===== config.mk =====
export PLATFORM = asap7
export DESIGN_NAME = mio_responder
export DESIGN_NICKNAME = d
export VERILOG_FILES = /design/src/rtl/mio_pkg.sv /design/src/rtl/mio_addr_decode.sv /design/src/rtl/mio_responder.sv
export SDC_FILE = /design/constraint.sdc
export NUM_CORES = 1
export LEC_CHECK = 0
export ABC_AREA = 1
export BUFFER_PORTS_ARGS = -buffer_cell BUFx3_ASAP7_75t_R
export CAP_MARGIN = 20
export CORE_MARGIN = 2
export CORE_UTILIZATION = 46
export CORNER = WC
export DETAILED_ROUTE_END_ITERATION = 8
export GPL_TIMING_DRIVEN = 0
export PLACE_DENSITY = 0.72
export SKIP_LAST_GASP = 1
export SLEW_MARGIN = 30
export SYNTH_ARGS = -nofsm -noshare
export SYNTH_HDL_FRONTEND = slang
export SYNTH_SLANG_ARGS = --single-unit

===== constraint.sdc =====
# times in ps, capacitances in fF
create_clock -name clk -period 640 [get_ports clk]
set_input_delay 96 -clock clk [delete_from_list [all_inputs] [get_ports clk]]
set_output_delay 96 -clock clk [all_outputs]
set_load 0.5 [all_outputs]

===== src/rtl/mio_pkg.sv =====
// Shared address map, IO offsets, state encoding and region type for the MIO responder.
package mio_pkg;

  localparam logic [31:0] RAM_BASE  = 32'h0000_0000;
  localparam logic [31:0] RAM_LIMIT = 32'h0000_0FFF;
  localparam logic [31:0] ROM_BASE  = 32'h3000_0000;
  localparam logic [31:0] ROM_LIMIT = 32'h3000_0FFF;
  localparam logic [31:0] IO_BASE   = 32'hF000_0000;

  localparam logic [31:0] LED_OFS   = 32'h0000_0000;
  localparam logic [31:0] SW_OFS    = 32'h0000_0004;
  localparam logic [31:0] CNT_OFS   = 32'h0000_0008;

  localparam logic [31:0] DEAD_BEEF = 32'hDEAD_BEEF;

  typedef enum logic [1:0] {
    IDLE    = 2'd0,
    ACCESS  = 2'd1,
    MEMWAIT = 2'd2,
    DONE    = 2'd3
  } state_t;

  typedef struct packed {
    logic ram;
    logic rom;
    logic led;
    logic sw;
    logic cnt;
    logic unmapped;
  } region_t;

  function automatic logic in_range(input logic [31:0] addr,
                                    input logic [31:0] base,
                                    input logic [31:0] limit);
    return (addr >= base) && (addr <= limit);
  endfunction

endpackage


===== src/rtl/mio_addr_decode.sv =====
// Combinational address decoder: one-hot region select plus word-alignment flag.
module mio_addr_decode
  import mio_pkg::*;
(
  input  logic [31:0] M_addr,
  output region_t     region,
  output logic        misaligned
);

  logic [31:0] word_addr;

  // IO registers are matched on the word address so a misaligned IO access still lands in a region
  assign word_addr = {M_addr[31:2], 2'b00};

  always_comb begin
    region     = '0;
    misaligned = (M_addr[1:0] != 2'b00);
    if (in_range(M_addr, RAM_BASE, RAM_LIMIT))
      region.ram = 1'b1;
    else if (in_range(M_addr, ROM_BASE, ROM_LIMIT))
      region.rom = 1'b1;
    else if (word_addr == IO_BASE + LED_OFS)
      region.led = 1'b1;
    else if (word_addr == IO_BASE + SW_OFS)
      region.sw = 1'b1;
    else if (word_addr == IO_BASE + CNT_OFS)
      region.cnt = 1'b1;
    else
      region.unmapped = 1'b1;
  end

endmodule


===== src/rtl/mio_responder.sv =====
// Memory/IO responder: registers a CPU request, services RAM/ROM/IO and strobes MIO_ready.
module mio_responder
  import mio_pkg::*;
#(
  parameter int RAM_AW = 10,
  parameter int ROM_AW = 10
) (
  input  logic              clk,
  input  logic              reset_n,
  input  logic              mem_req,
  input  logic              mem_w,
  input  logic [31:0]       M_addr,
  input  logic [31:0]       data_out,
  output logic [31:0]       data2CPU,
  output logic              MIO_ready,
  output logic [RAM_AW-1:0] ram_addr,
  output logic              ram_we,
  output logic [31:0]       ram_wdata,
  input  logic [31:0]       ram_rdata,
  output logic [ROM_AW-1:0] rom_addr,
  input  logic [31:0]       rom_data,
  output logic [7:0]        led_out,
  input  logic [7:0]        sw_in,
  output logic              bus_err
);

  state_t      state;
  region_t     dec_region;
  region_t     region;
  logic        dec_misaligned;
  logic        misaligned;
  logic        is_write;
  logic [31:0] wdata;
  logic [31:0] cnt;

  mio_addr_decode u_decode (
    .M_addr     (M_addr),
    .region     (dec_region),
    .misaligned (dec_misaligned)
  );

  // Gated by reset_n so a reset landing in ACCESS cannot commit the RAM write on that same edge
  assign ram_we    = reset_n && (state == ACCESS) && is_write && region.ram && !misaligned;
  assign MIO_ready = (state == DONE);
  assign ram_wdata = wdata;

  always_ff @(posedge clk) begin
    if (!reset_n) begin
      state      <= IDLE;
      data2CPU   <= '0;
      led_out    <= '0;
      cnt        <= '0;
      bus_err    <= 1'b0;
      ram_addr   <= '0;
      rom_addr   <= '0;
      region     <= '0;
      misaligned <= 1'b0;
      is_write   <= 1'b0;
      wdata      <= '0;
    end else begin
      cnt <= cnt + 32'd1;
      case (state)
        IDLE: begin
          if (mem_req) begin
            region     <= dec_region;
            misaligned <= dec_misaligned;
            is_write   <= mem_w;
            wdata      <= data_out;
            ram_addr   <= M_addr[RAM_AW+1:2];
            rom_addr   <= M_addr[ROM_AW+1:2];
            state      <= ACCESS;
          end
        end
        ACCESS: begin
          state <= DONE;
          if (misaligned) begin
            bus_err <= 1'b1;
            if (!is_write)
              data2CPU <= '0;
          end else if (is_write) begin
            if (region.led)
              led_out <= wdata[7:0];
            else if (region.cnt)
              cnt <= '0;
            else if (region.rom || region.sw || region.unmapped)
              bus_err <= 1'b1;
          end else begin
            if (region.ram || region.rom)
              state <= MEMWAIT;
            else if (region.led)
              data2CPU <= {24'b0, led_out};
            else if (region.sw)
              data2CPU <= {24'b0, sw_in};
            else if (region.cnt)
              data2CPU <= cnt;
            else if (region.unmapped) begin
              data2CPU <= DEAD_BEEF;
              bus_err  <= 1'b1;
            end
          end
        end
        MEMWAIT: begin
          data2CPU <= region.ram ? ram_rdata : rom_data;
          state    <= DONE;
        end
        DONE:    state <= IDLE;
        default: state <= IDLE;
      endcase
    end
  end

endmodule


After elaboration in Yosys (flattened, before gate mapping)
Index checks and enable logic that the tools add are counted.
W data, S select, Z words.
Cells by class
  $add $sub $neg: 1
  $lt $le $gt $ge: 3
  eq/ne operators: 17
  muxes and demuxes: 40
  bitwise operators: 1
  reduce and logical (&&, ||, !) cells: 17
Operators by type and width (count)
  $mux W32: 14
  $eq A30 B30 Y1 const B: 3
  $pmux W32 S2: 1
  $add A32 B1 Y32 const B: 1
  $ge A32 B30 Y1 const B: 1
  $le A32 B12 Y1 const B: 1
  $le A32 B30 Y1 const B: 1
  $mux W1: 19
  $ne A3 B3 Y1 const B: 4
  $reduce_and A9 Y1: 1
  $pmux W2 S4: 1
  $reduce_and A4 Y1: 2
  $ne A3 B1 Y1 const B: 2
  $ne A6 B6 Y1 const B: 1
  $logic_and A1 B1 Y1: 5
  $mux W5: 1
  $eq A2 B2 Y1 const B: 2
  $mux W2: 2
  $mux W4: 1
  $ne A2 B2 Y1 const B: 2
  $ne A4 B1 Y1 const B: 1
  $reduce_bool A2 Y1: 2
  $logic_or A1 B1 Y1: 3
  $mux W3: 1
  other kinds (7): 7
Word-level totals
  register bits: 125
  input bits: 140

Depth between registers and ports, before layout
Gate-level depths: netlist of run 1.
  depth after elaboration: 8
  mapped depth: 9

Cells and area by module
Synthesis of run 1 repeated with hierarchy kept, for this count alone.
Unflattened totals
  cells, all modules: 997
  area, all modules: 113.345 µm²
Modules (own cells, without submodules)
  mio_responder: times used 1, cells an instance 943, area each 107.440 µm²
  mio_addr_decode: times used 1, cells an instance 54, area each 5.905 µm²

Least setup slack after synthesis of run 1
OpenSTA, ideal clock, no wires.
  kind: reg2reg
  start: reg state[0]
  end: reg data2CPU[10]
  setup time: 28.4 ps
  arrival: 366.3 ps
  required time: 611.6 ps
  path slack: 245.4 ps
  stages on the path, launching flop included: 10
  period minus slack after synthesis: 394.6 ps
  cells stage by stage: DFFHQNx1 > INVx2 > NAND2x2 > NOR2x2 > AOI21x1 > NAND2x2 > INVx4 > BUFx12f > AND3x4 > NOR2x2
On the way
  word-level cells in the longest chain between the ends: 3
  elaborated cells on any way between the ends: 8
  classes of those cells: 5 x eq/ne; 1 x mux; 2 x reduce/logical
RTL lines
  start, declared: RTL line mio_responder.sv:27  | state_t state;
  start signal, assigned: RTL line mio_responder.sv:49  | state <= IDLE;
  start signal, assigned: RTL line mio_responder.sv:71  | state <= ACCESS;
  start signal, assigned: RTL line mio_responder.sv:75  | state <= DONE;
  $eq A2 B1 Y1 or $eq A2 B2 Y1 (tied branches): RTL line mio_responder.sv:62  | case (state)
  $ne A6 B6 Y1 (no line) (tied with other cells)
  $reduce_and A4 Y1 (no line)
  end signal, assigned: RTL line mio_responder.sv:91  | data2CPU <= {24'b0, led_out};
  end signal, assigned: RTL line mio_responder.sv:93  | data2CPU <= {24'b0, sw_in};
  end signal, assigned: RTL line mio_responder.sv:95  | data2CPU <= cnt;
  end, declared: RTL line mio_responder.sv:14  | output logic [31:0] data2CPU,
Several ways; a longest one is shown, not always the timed one.
A chain may end at the register's enable or synchronous reset.

Final worst setup path of run 1
  start: reg region[5] in the netlist's numbering
  end: out ram_we
On the way
  word-level cells in the longest chain between the ends: 2
RTL lines
  start, declared: RTL line mio_responder.sv:29  | region_t region;
  start signal, assigned: RTL line mio_responder.sv:65  | region <= dec_region;
  $logic_and A1 B1 Y1 (2 in series): RTL line mio_responder.sv:43  | assign ram_we = reset_n && (state == ACCESS) && is_write && region.ram && !misaligned;
  end, declared: RTL line mio_responder.sv:17  | output logic ram_we,
No other way between the ends.

==> results of run 1 <==
-- sequential cells by signal (all words and copies together), names as in the netlist --
| name | count |
|---|---|
| led_out | 8 |
| state | 2 |
| ram_wdata | 32 |
| data2CPU | 32 |
| rom_addr | 10 |
| is_write | 1 |
| bus_err | 1 |
| cnt | 32 |
| misaligned | 1 |
| region | 6 |
-- routing by layer --
metal	track usage, %	part of all wire [%]
M2	20.5	39
M3	16.3	44
M7	0	0
M5	4.77	7.8
M6	0	0
M4	3.59	10
-- layout make-up --
cell class                      instances  share of cell area (%)
Inverter                              138                    4.42
Clock buffer                           21                    3.64
Multi-Input combinational cell        548                    41.7
Buffer                                 69                    4.13
Sequential cell                       125                    25.9
Clock inverter                         11                    1.76
Tap cell                              110                    2.28
Timing Repair Buffer                  265                    16.2
-- worst reg2reg max path: cells and delay by family (launching register included) --
kind                   cells  stage delay (ps)
AND/OR/NAND/NOR            4              155
buffers and inverters      3              114
AO/OA/AOI/OAI              1               37
flip-flops                 1              109
-- repair_timing --
item | CTS | global route
hold buffers | 0 | 31
setup buffers | 0 | 0
hold endpoints to repair | 0 | 31
-- cell usage in the layout (no fill, tap or decap), drive strengths merged, types with 10 or more instances in the layout --
cell / n
OA21: 126
OA211: 10
INV: 143
BUF: 355
AND3: 40
OAI21: 30
DFFHQN: 125
NAND2: 53
NOR2: 80
OR3: 31
AOI21: 37
AND2: 27
AO21: 78
-- Yosys cell counts --
| cell | instances |
|---|---|
| AND2x2 | 26 |
| AND2x4 | 1 |
| AND3x1 | 23 |
| AND3x4 | 17 |
| AND4x1 | 6 |
| AO21x1 | 78 |
| AO22x1 | 1 |
| AOI211x1 | 1 |
| AOI21x1 | 37 |
| AOI221x1 | 7 |
| AOI22x1 | 1 |
| BUFx12f | 2 |
| BUFx2 | 56 |
| BUFx3 | 7 |
| BUFx6f | 4 |
| DFFHQNx1 | 125 |
| INVx1 | 131 |
| INVx2 | 3 |
| INVx3 | 3 |
| INVx4 | 1 |
| NAND2x1 | 45 |
| NAND2x2 | 8 |
| NAND3x1 | 6 |
| NAND3x2 | 1 |
| NOR2x1 | 56 |
| NOR2x2 | 24 |
| NOR3x1 | 1 |
| NOR3x2 | 1 |
| OA211x2 | 10 |
| OA21x2 | 126 |
| OAI21x1 | 30 |
| OR3x1 | 30 |
| OR3x2 | 1 |
| OR4x1 | 2 |
| XNOR2x2 | 4 |
| XOR2x2 | 5 |
-- how the worst min path moves through the flow --
stage,slack [ps],end,cells after the start,startpoint
2_1_floorplan,76,bus_err,1,bus_err
3_5_place_dp,79,bus_err,1,bus_err
6_report,7,ram_wdata[26],2,data_out[26]
5_1_grt,0.02,is_write,2,mem_w
3_3_place_gp,78,bus_err,1,bus_err
4_1_cts,2,ram_wdata[13],2,data_out[13]
-- kinds of logic after synthesis --
kind of cell	share of synthesized area (%)
DFF	34.0
AOI/OAI and AO/OA	28.5
xor gates and xnor gates	1.35
buffers and inverters	11.2
and+or+nand+nor	24.9
-- metrics by stage --
| step | utilization (%) | hold slack [ps] | area, um2 | setup WS [ps] | instances |
|---|---|---|---|---|---|
| after floorplan | - | 76.3 | 107 | 245 | 880 |
| after global placement | 58.0 | 78.5 | 131 | 202 | 1224 |
| after detailed placement | 58.0 | 79.2 | 131 | 202 | 1224 |
| after CTS | 61.4 | 2.26 | 138 | 67.1 | 1256 |
| after global routing | 62.4 | 0.0249 | 141 | 49.6 | 1287 |
| final | 62.4 | 7.08 | 141 | 73.8 | 1287 |
-- power groups by stage --
stage | clock (W) | combinational, W | sequential, W
final | 0.000234 | 0.000207 | 0.000225
after CTS | 0.000236 | 0.000206 | 0.000225
after detailed placement | 0 | 0.000205 | 0.000231
after global routing | 0.000243 | 0.000217 | 0.000226
after floorplan | 0 | 0.000142 | 0.000230
after global placement | 0 | 0.000204 | 0.000231
==> results.toml, run 1 <==
[run_status]
status = "finished, final reports clean"

[drt]
wl_m2_um = 1110
wire_per_inst_um = 2.23
drc = 0
wl_m4_um = 287
vias_per_cell = 6.65
vias = 8564
wl_um = 2880
dr.pass1.iters = 4
drtIter0Drc = 100
m3_length_um = 1250
drtAntennaViolNets = 0

[critical_path]
endpoint = "ram_we"
timing.critical_path.slowest_stage_cell = "BUFx2"
cp-end-kind = "primary output"
cp_slowest_stage_delay_ps = 81
crit_cells = 5
worst-r2r-setup-slack_ps = 204
critPathTopFamily = "buffers and inverters"
r2r_start = "state[1]"
critPathArrivalTime_ps = 470
r2r_end = "data2CPU[16]"
crit_chain = "BUFx2, INVx1, BUFx2, AND4x1, BUFx3"
critPathMaxFanout = 10
worstRegToRegCells = 8
crit_buf_inv = 4
critPathLaunch = "region[5]"
crit_top_cell = "BUFx2"
critPathKind = "register to primary output"
required_ps = 544
start_kind = "register"

[pwr]
powerDensity_mw_per_mm2 = 4740
seqPwrFrac_pct = 33.7
clkPwrFrac_pct = 35.2
combPwrFrac_pct = 31.1
intPower_w = 0.000471
vdd_ir_drop_max_uv = 1930
p_leak_nw = 1930
p_total_w = 0.000666
p_sw_w = 0.000193
switching_share_pct = 29.0

[floorplanning]
start_util_pct = 47.5
num_io_pins = 235
row_count = 55
die_x_um = 19.3
die_area_um2 = 371
core_um2 = 225
die_h_um = 19.3

[cts]
numCtsBuffers = 17
cts.htree.levels = 4
cts_max_path_buffers = 2
root_buffer = "BUFx4"
clock_latency_ps = 123
cts.sinks = 125
cts_tree = "built"
cts_resized = 0
clkTransAtPathRegs_ps = 24

[grt]
track_usage_pct = 9.14
grt_pass1_wl_um = 4250
overflow = 0
first_global_vias = 7750
grt_max_degree = 17

[sta]
hold_viol = 0
setup_viol_count_final = 0
maxSlewHeadroom_pct = 48.7
fin_setup_tns_ps = 0
max_freq_ghz = 1.77
slew_violations = 0
finalCriticalPeriod_ps = 566
tightest_slew_ps = 164
min_period_over_period_pct = 88.5
rsz0062_at_grt = "no"
fin_skew_ps = 8.61

[final_layout]
drive_gt1_share_pct = 50.7
multi_input_area_um2 = 58.6
regArea_um2 = 36.5
nNetsFinal = 1304
areaGrowthSynthToFinish_pct = 31.3
diodes = 0
n_fill_cell = 1270

[place]
port_buffers = 234
place_congestion = 0.595
dp.final_hpwl_um = 2360

[run]
drv_cap = 0

[logic_synthesis]
ys_seq_area_share_pct = 34.0
synth.top_cell.area_share_pct = 34.0
syn_area_per_cell_um2 = 0.122
yosys_warnings = 1
synth_top_area_cell = "DFFHQNx1"
ys_ff_latch = 125
synth_area_leaders = "DFFHQNx1 (34%), OA21x2 (12%), AO21x1 (6.4%), INVx1 (5.3%), NOR2x1 (4.6%)"
ys_types = 36
synthCells = 880
synth_fp_nets = 1020
syn-cell-area_um2 = 107

[worst_hold_path]
min_path_type = "input pin to register"
Note: power is estimated with default switching activity, not from simulation.
==> run 2: changes to the inputs <==
--- a/config.mk
+++ b/config.mk
@@ -6,9 +6,8 @@
 export NUM_CORES = 1
 export LEC_CHECK = 0
 export ABC_AREA = 1
-export BUFFER_PORTS_ARGS = -buffer_cell BUFx3_ASAP7_75t_R
+export BUFFER_PORTS_ARGS = -buffer_cell BUFx4_ASAP7_75t_R
 export CAP_MARGIN = 20
-export CORE_MARGIN = 2
 export CORE_UTILIZATION = 46
 export CORNER = WC
 export DETAILED_ROUTE_END_ITERATION = 8
==> run 2 against run 1 <==
Effect of this change:
- cell count down 2.3%
- first-iteration DRC count increased by 8.0%
- global-route usage grew 1.6 points
- sequential share of layout area grew 0.054 points
- critical path type unchanged
- register-to-register slack gained 5 ps
- total power is 2.9% lower
==> results.toml, run 2 (synthesis gave the netlist of run 1 again) <==
[drt]
drtIter0Drc = 108
drtAntennaViolNets = 0
drc = 0
dr.pass1.iters = 4
vias_per_cell = 6.66
vias = 8373
wl_um = 2620
wire_per_inst_um = 2.08

[grt]
globalRoutem3Util_pct = 19.8
track_usage_pct = 10.7
grt_busiest_layer = "M2"
overflow = 0
grt_pass1_wl_um = 4050
grt_max_degree = 17
first_global_vias = 7794
use_m4_pct = 3.31
use_m2_pct = 25.3

[pwr]
intPower_w = 0.000459
combPwrFrac_pct = 32.5
p_leak_nw = 1970
powerDensity_mw_per_mm2 = 4610
switching_share_pct = 28.8
vdd_ir_drop_max_uv = 1760
seqPwrFrac_pct = 34.8
clkPwrFrac_pct = 32.7
p_sw_w = 0.000186

[sta]
setup_viol_count_final = 0
max_freq_ghz = 1.73
tightest_slew_ps = 156
maxSlewHeadroom_pct = 51.2
slew_violations = 0
holdWs_ps = 18.5
rsz0062_at_grt = "no"
min_period_over_period_pct = 90.3
fin_skew_ps = 8.00
finalCriticalPeriod_ps = 578
hold_viol = 0
fin_setup_tns_ps = 0

[final_layout]
nNetsFinal = 1273
n_fill_cell = 1294
drive_gt1_share_pct = 49.4
layout_common_cells = "BUFx4 (235), INVx1 (131), OA21x2 (126)"
diodes = 0
final_common_cell = "BUFx4"
areaGrowthSynthToFinish_pct = 31.0

[floorplanning]
die_x_um = 17.3
num_io_pins = 235
row_count = 56
die_area_um2 = 298
start_util_pct = 46.5
die_h_um = 17.3
core_um2 = 230

[place]
port_buffers = 234
place_congestion = 0.591
dp.final_hpwl_um = 2130

[critical_path]
required_ps = 544
crit_chain = "BUFx2, INVx1, BUFx2, AND4x1, BUFx4"
critPathKind = "register to primary output"
crit_top_cell = "BUFx2"
critPathMaxFanout = 10
cp_slowest_stage_delay_ps = 81
timing.critical_path.slowest_stage_cell = "BUFx2"
crit_cells = 5
critPathTopFamily = "buffers and inverters"
worstRegToRegCells = 8
start_kind = "register"
cp-end-kind = "primary output"
critPathArrivalTime_ps = 482
crit_buf_inv = 4

[cts]
cts_setup_buffers = 0
clock_latency_ps = 124
cts_tree = "built"
cts_resized = 0
root_buffer = "BUFx4"
cts_max_path_buffers = 2
cts.sinks = 125
cts.htree.levels = 4
cts_hold_buf = 0
numCtsBuffers = 17
clkTransAtPathRegs_ps = 25

[worst_hold_path]
min_path_type = "input pin to register"
whs_path_depth = 2

[run_status]
status = "finished, final reports clean"

[run]
drv_cap = 0
## run 2: changes by cell type in the layout (fill, tap and decap cells not counted)
cell and delta:
CKINVDCx5p33 -2, BUFx4f +1, BUFx4 +234, INVx5 +2, CKINVDCx6p67 -2, BUFx24 -2
BUFx2 -31, INVx6 +1, INVx3 +1, BUFx10 +1, BUFx3 -234
## run 2: power groups by stage
stage	sequential [W]	combinational, W	clock [W]
floorplan	0.000230	0.000142	0
global placement	0.000231	0.000210	0
detailed placement	0.000231	0.000211	0
CTS	0.000225	0.000212	0.000213
global route	0.000226	0.000220	0.000219
finish	0.000225	0.000210	0.000212
## run 2: metal layers
layer | wire length (um) | vias to the layer above
M7 | 0 | -
M6 | 0 | 0
M5 | 162 | 0
M4 | 243 | 178
M3 | 1170 | 502
M2 | 1040 | 4331
M1 | - | 3362
## run 2: final timing paths
path	startpoint	endpoint	slack, ps
setup / recovery	region[5]	ram_we	62
hold / removal	data_out[10]	ram_wdata[10]	18
setup reg to reg	state[1]	data2CPU[9]	210
hold reg to reg	bus_err	bus_err	80
## run 2: stage by stage
step	worst slack (ps)	instances	cell area [um2]	power, W	utilization, %
3_3_place_gp	187	1226	134	0.000441	58.3
4_1_cts	50.3	1258	140	0.000650	61.0
3_5_place_dp	184	1226	134	0.000442	58.3
5_1_grt	34.1	1258	140	0.000665	61.0
6_report	61.8	1258	140	0.000647	61.0
2_1_floorplan	245	880	107	0.000371	-
## run 2: final cells by class
class,instances,area (um2),area share [%]
timing repair buffer,234,23.9,17.0
inverter,138,6.21,4.43
clock buffer,21,4.56,3.25
multi-input combinational,548,58.6,41.8
sequential,125,36.5,26.0
tap,112,3.27,2.33
clock inverter,11,1.53,1.09
buffer,69,5.80,4.13
==> run 3: changes to the inputs <==
--- a/config.mk
+++ b/config.mk
@@ -8,11 +8,12 @@
 export ABC_AREA = 1
 export BUFFER_PORTS_ARGS = -buffer_cell BUFx4_ASAP7_75t_R
 export CAP_MARGIN = 20
-export CORE_UTILIZATION = 46
+export CORE_UTILIZATION = 45
 export CORNER = WC
 export DETAILED_ROUTE_END_ITERATION = 8
+export GPL_ROUTABILITY_DRIVEN = 0
 export GPL_TIMING_DRIVEN = 0
-export PLACE_DENSITY = 0.72
+export PLACE_DENSITY = 0.71
 export SKIP_LAST_GASP = 1
 export SLEW_MARGIN = 30
 export SYNTH_ARGS = -nofsm -noshare
==> run 3 against run 2 <==
Effect of this change:
- flip-flop and latch count did not move
- combinational power barely moved
- clock skew rose by 0.48 ps
- cell count did not move
- via count fell by 1.5%
- fmax fell by 0.89%
- first-iteration DRC count rose by 33%
- utilization fell by 1.2 points
- register-to-register slack barely moved
- clock power fell by 14%
==> results.toml, run 3 (synthesis gave the netlist of run 1 again) <==
[place]
dp_slack_ps = 185
dp.final_hpwl_um = 2160
port_buffers = 234
dp_cells = 1226

[run_status]
status = "finished, final reports clean"

[cts]
clock_latency_ps = 124
clkTransAtPathRegs_ps = 23
cts_hold_buf = 0
root_buffer = "BUFx4"
cts_max_path_buffers = 2
cts_setup_buffers = 0
numCtsBuffers = 17
cts_resized = 0
cts_tree = "built"
cts.htree.levels = 4
cts.sinks = 125

[drt]
vias = 8246
wire_per_inst_um = 2.11
wl_m4_um = 258
drtIter0Drc = 144
vias_per_cell = 6.55
m3_length_um = 1150
drtAntennaViolNets = 0
dr.pass1.iters = 4
wl_um = 2650
wl_m2_um = 1090
drc = 0

[final_layout]
final_common_cell = "BUFx4"
layout_common_cells = "BUFx4 (235), INVx1 (131), OA21x2 (126)"
nNetsFinal = 1273
drive_gt1_share_pct = 49.4
final_cell_count_no_fill = 1258
diodes = 0
areaGrowthSynthToFinish_pct = 29.9

[pwr]
seqPwrFrac_pct = 36.4
switching_share_pct = 28.7
combPwrFrac_pct = 34.1
intPower_w = 0.000440
p_total_w = 0.000619
p_sw_w = 0.000178
powerDensity_mw_per_mm2 = 4450
clkPwrFrac_pct = 29.6
p_leak_nw = 1950
vdd_ir_drop_max_uv = 1810

[critical_path]
crit_top_cell = "BUFx2"
worstRegToRegCells = 8
critPathArrivalTime_ps = 487
critPathTopFamily = "buffers and inverters"
timing.critical_path.slowest_stage_cell = "BUFx2"
cp-end-kind = "primary output"
critPathKind = "register to primary output"
critPathMaxFanout = 10
r2r_start = "state[1]"
crit_chain = "BUFx2, INVx1, BUFx2, AND4x1, BUFx4"
worst-r2r-setup-slack_ps = 208
r2r_end = "data2CPU[12]"
crit_buf_inv = 4
cp_slowest_stage_delay_ps = 84
start_kind = "register"
required_ps = 544

[floorplanning]
die_x_um = 17.4
num_io_pins = 235
core_um2 = 233
start_util_pct = 46.0
row_count = 56
die_area_um2 = 304
die_h_um = 17.4

[sta]
tightest_slew_ps = 157
fin_skew_ps = 8.47
fin_setup_tns_ps = 0
maxSlewHeadroom_pct = 50.8
rsz0062_at_grt = "no"
max_freq_ghz = 1.71
hold_viol = 0
finalCriticalPeriod_ps = 583
slew_violations = 0
setup_ws_ps = 56.6
holdWs_ps = 20.4
setup_viol_count_final = 0
min_period_over_period_pct = 91.2

[run]
drv_cap = 0

[grt]
track_usage_pct = 10.7
first_global_vias = 7967
grt_pass1_wl_um = 4110
grt_max_degree = 17
overflow = 0

[worst_hold_path]
whs_path_depth = 2
hold_path_end = "ram_wdata[26]"
hp-start = "data_out[26]"
min_path_type = "input pin to register"
[run 3: worst max-delay path by stage]
stage | start | endpoint | slack (ps) | cells past startpoint
after floorplan | state[0] | data2CPU[10] | 245 | 9
after global placement | region[5] | ram_we | 188 | 5
after detailed placement | region[5] | ram_we | 185 | 5
after CTS | region[5] | ram_we | 53 | 5
after global routing | region[5] | ram_we | 33 | 5
final | region[5] | ram_we | 57 | 5
[run 3: power groups by stage]
| stage | Sequential, W | Clock (W) | Combinational [W] |
|---|---|---|---|
| final | 0.000225 | 0.000183 | 0.000211 |
| after global routing | 0.000226 | 0.000191 | 0.000221 |
| after CTS | 0.000225 | 0.000184 | 0.000212 |
| after detailed placement | 0.000231 | 0 | 0.000212 |
| after global placement | 0.000231 | 0 | 0.000211 |
| after floorplan | 0.000230 | 0 | 0.000142 |
[run 3: cell type report]
cell class                 count  area [um2]
multi-input combinational    548        58.6
buffer                        69        5.80
clock inverter                 8       0.671
sequential                   125        36.5
inverter                     138        6.21
clock buffer                  24        4.18
tap                          112        3.27
fill                        1311        93.6
timing repair buffer         234        23.9
[run 3: stage by stage]
stage                     util, %  cell area, um2
after CTS                    59.8             139
after detailed placement     57.7             134
after floorplan                 -             107
final                        59.8             139
after global routing         59.8             139
after global placement       57.7             134
[run 3: routing by layer]
| layer | track usage (%) | share of wire [%] | vias up |
|---|---|---|---|
| M1 | - | - | 3363 |
| M4 | 3.71 | 9.7 | 175 |
| M5 | 4.21 | 6.1 | 0 |
| M2 | 25.7 | 41 | 4246 |
| M6 | 0 | 0 | 0 |
| M7 | 0 | 0 | - |
| M3 | 19.3 | 43 | 462 |
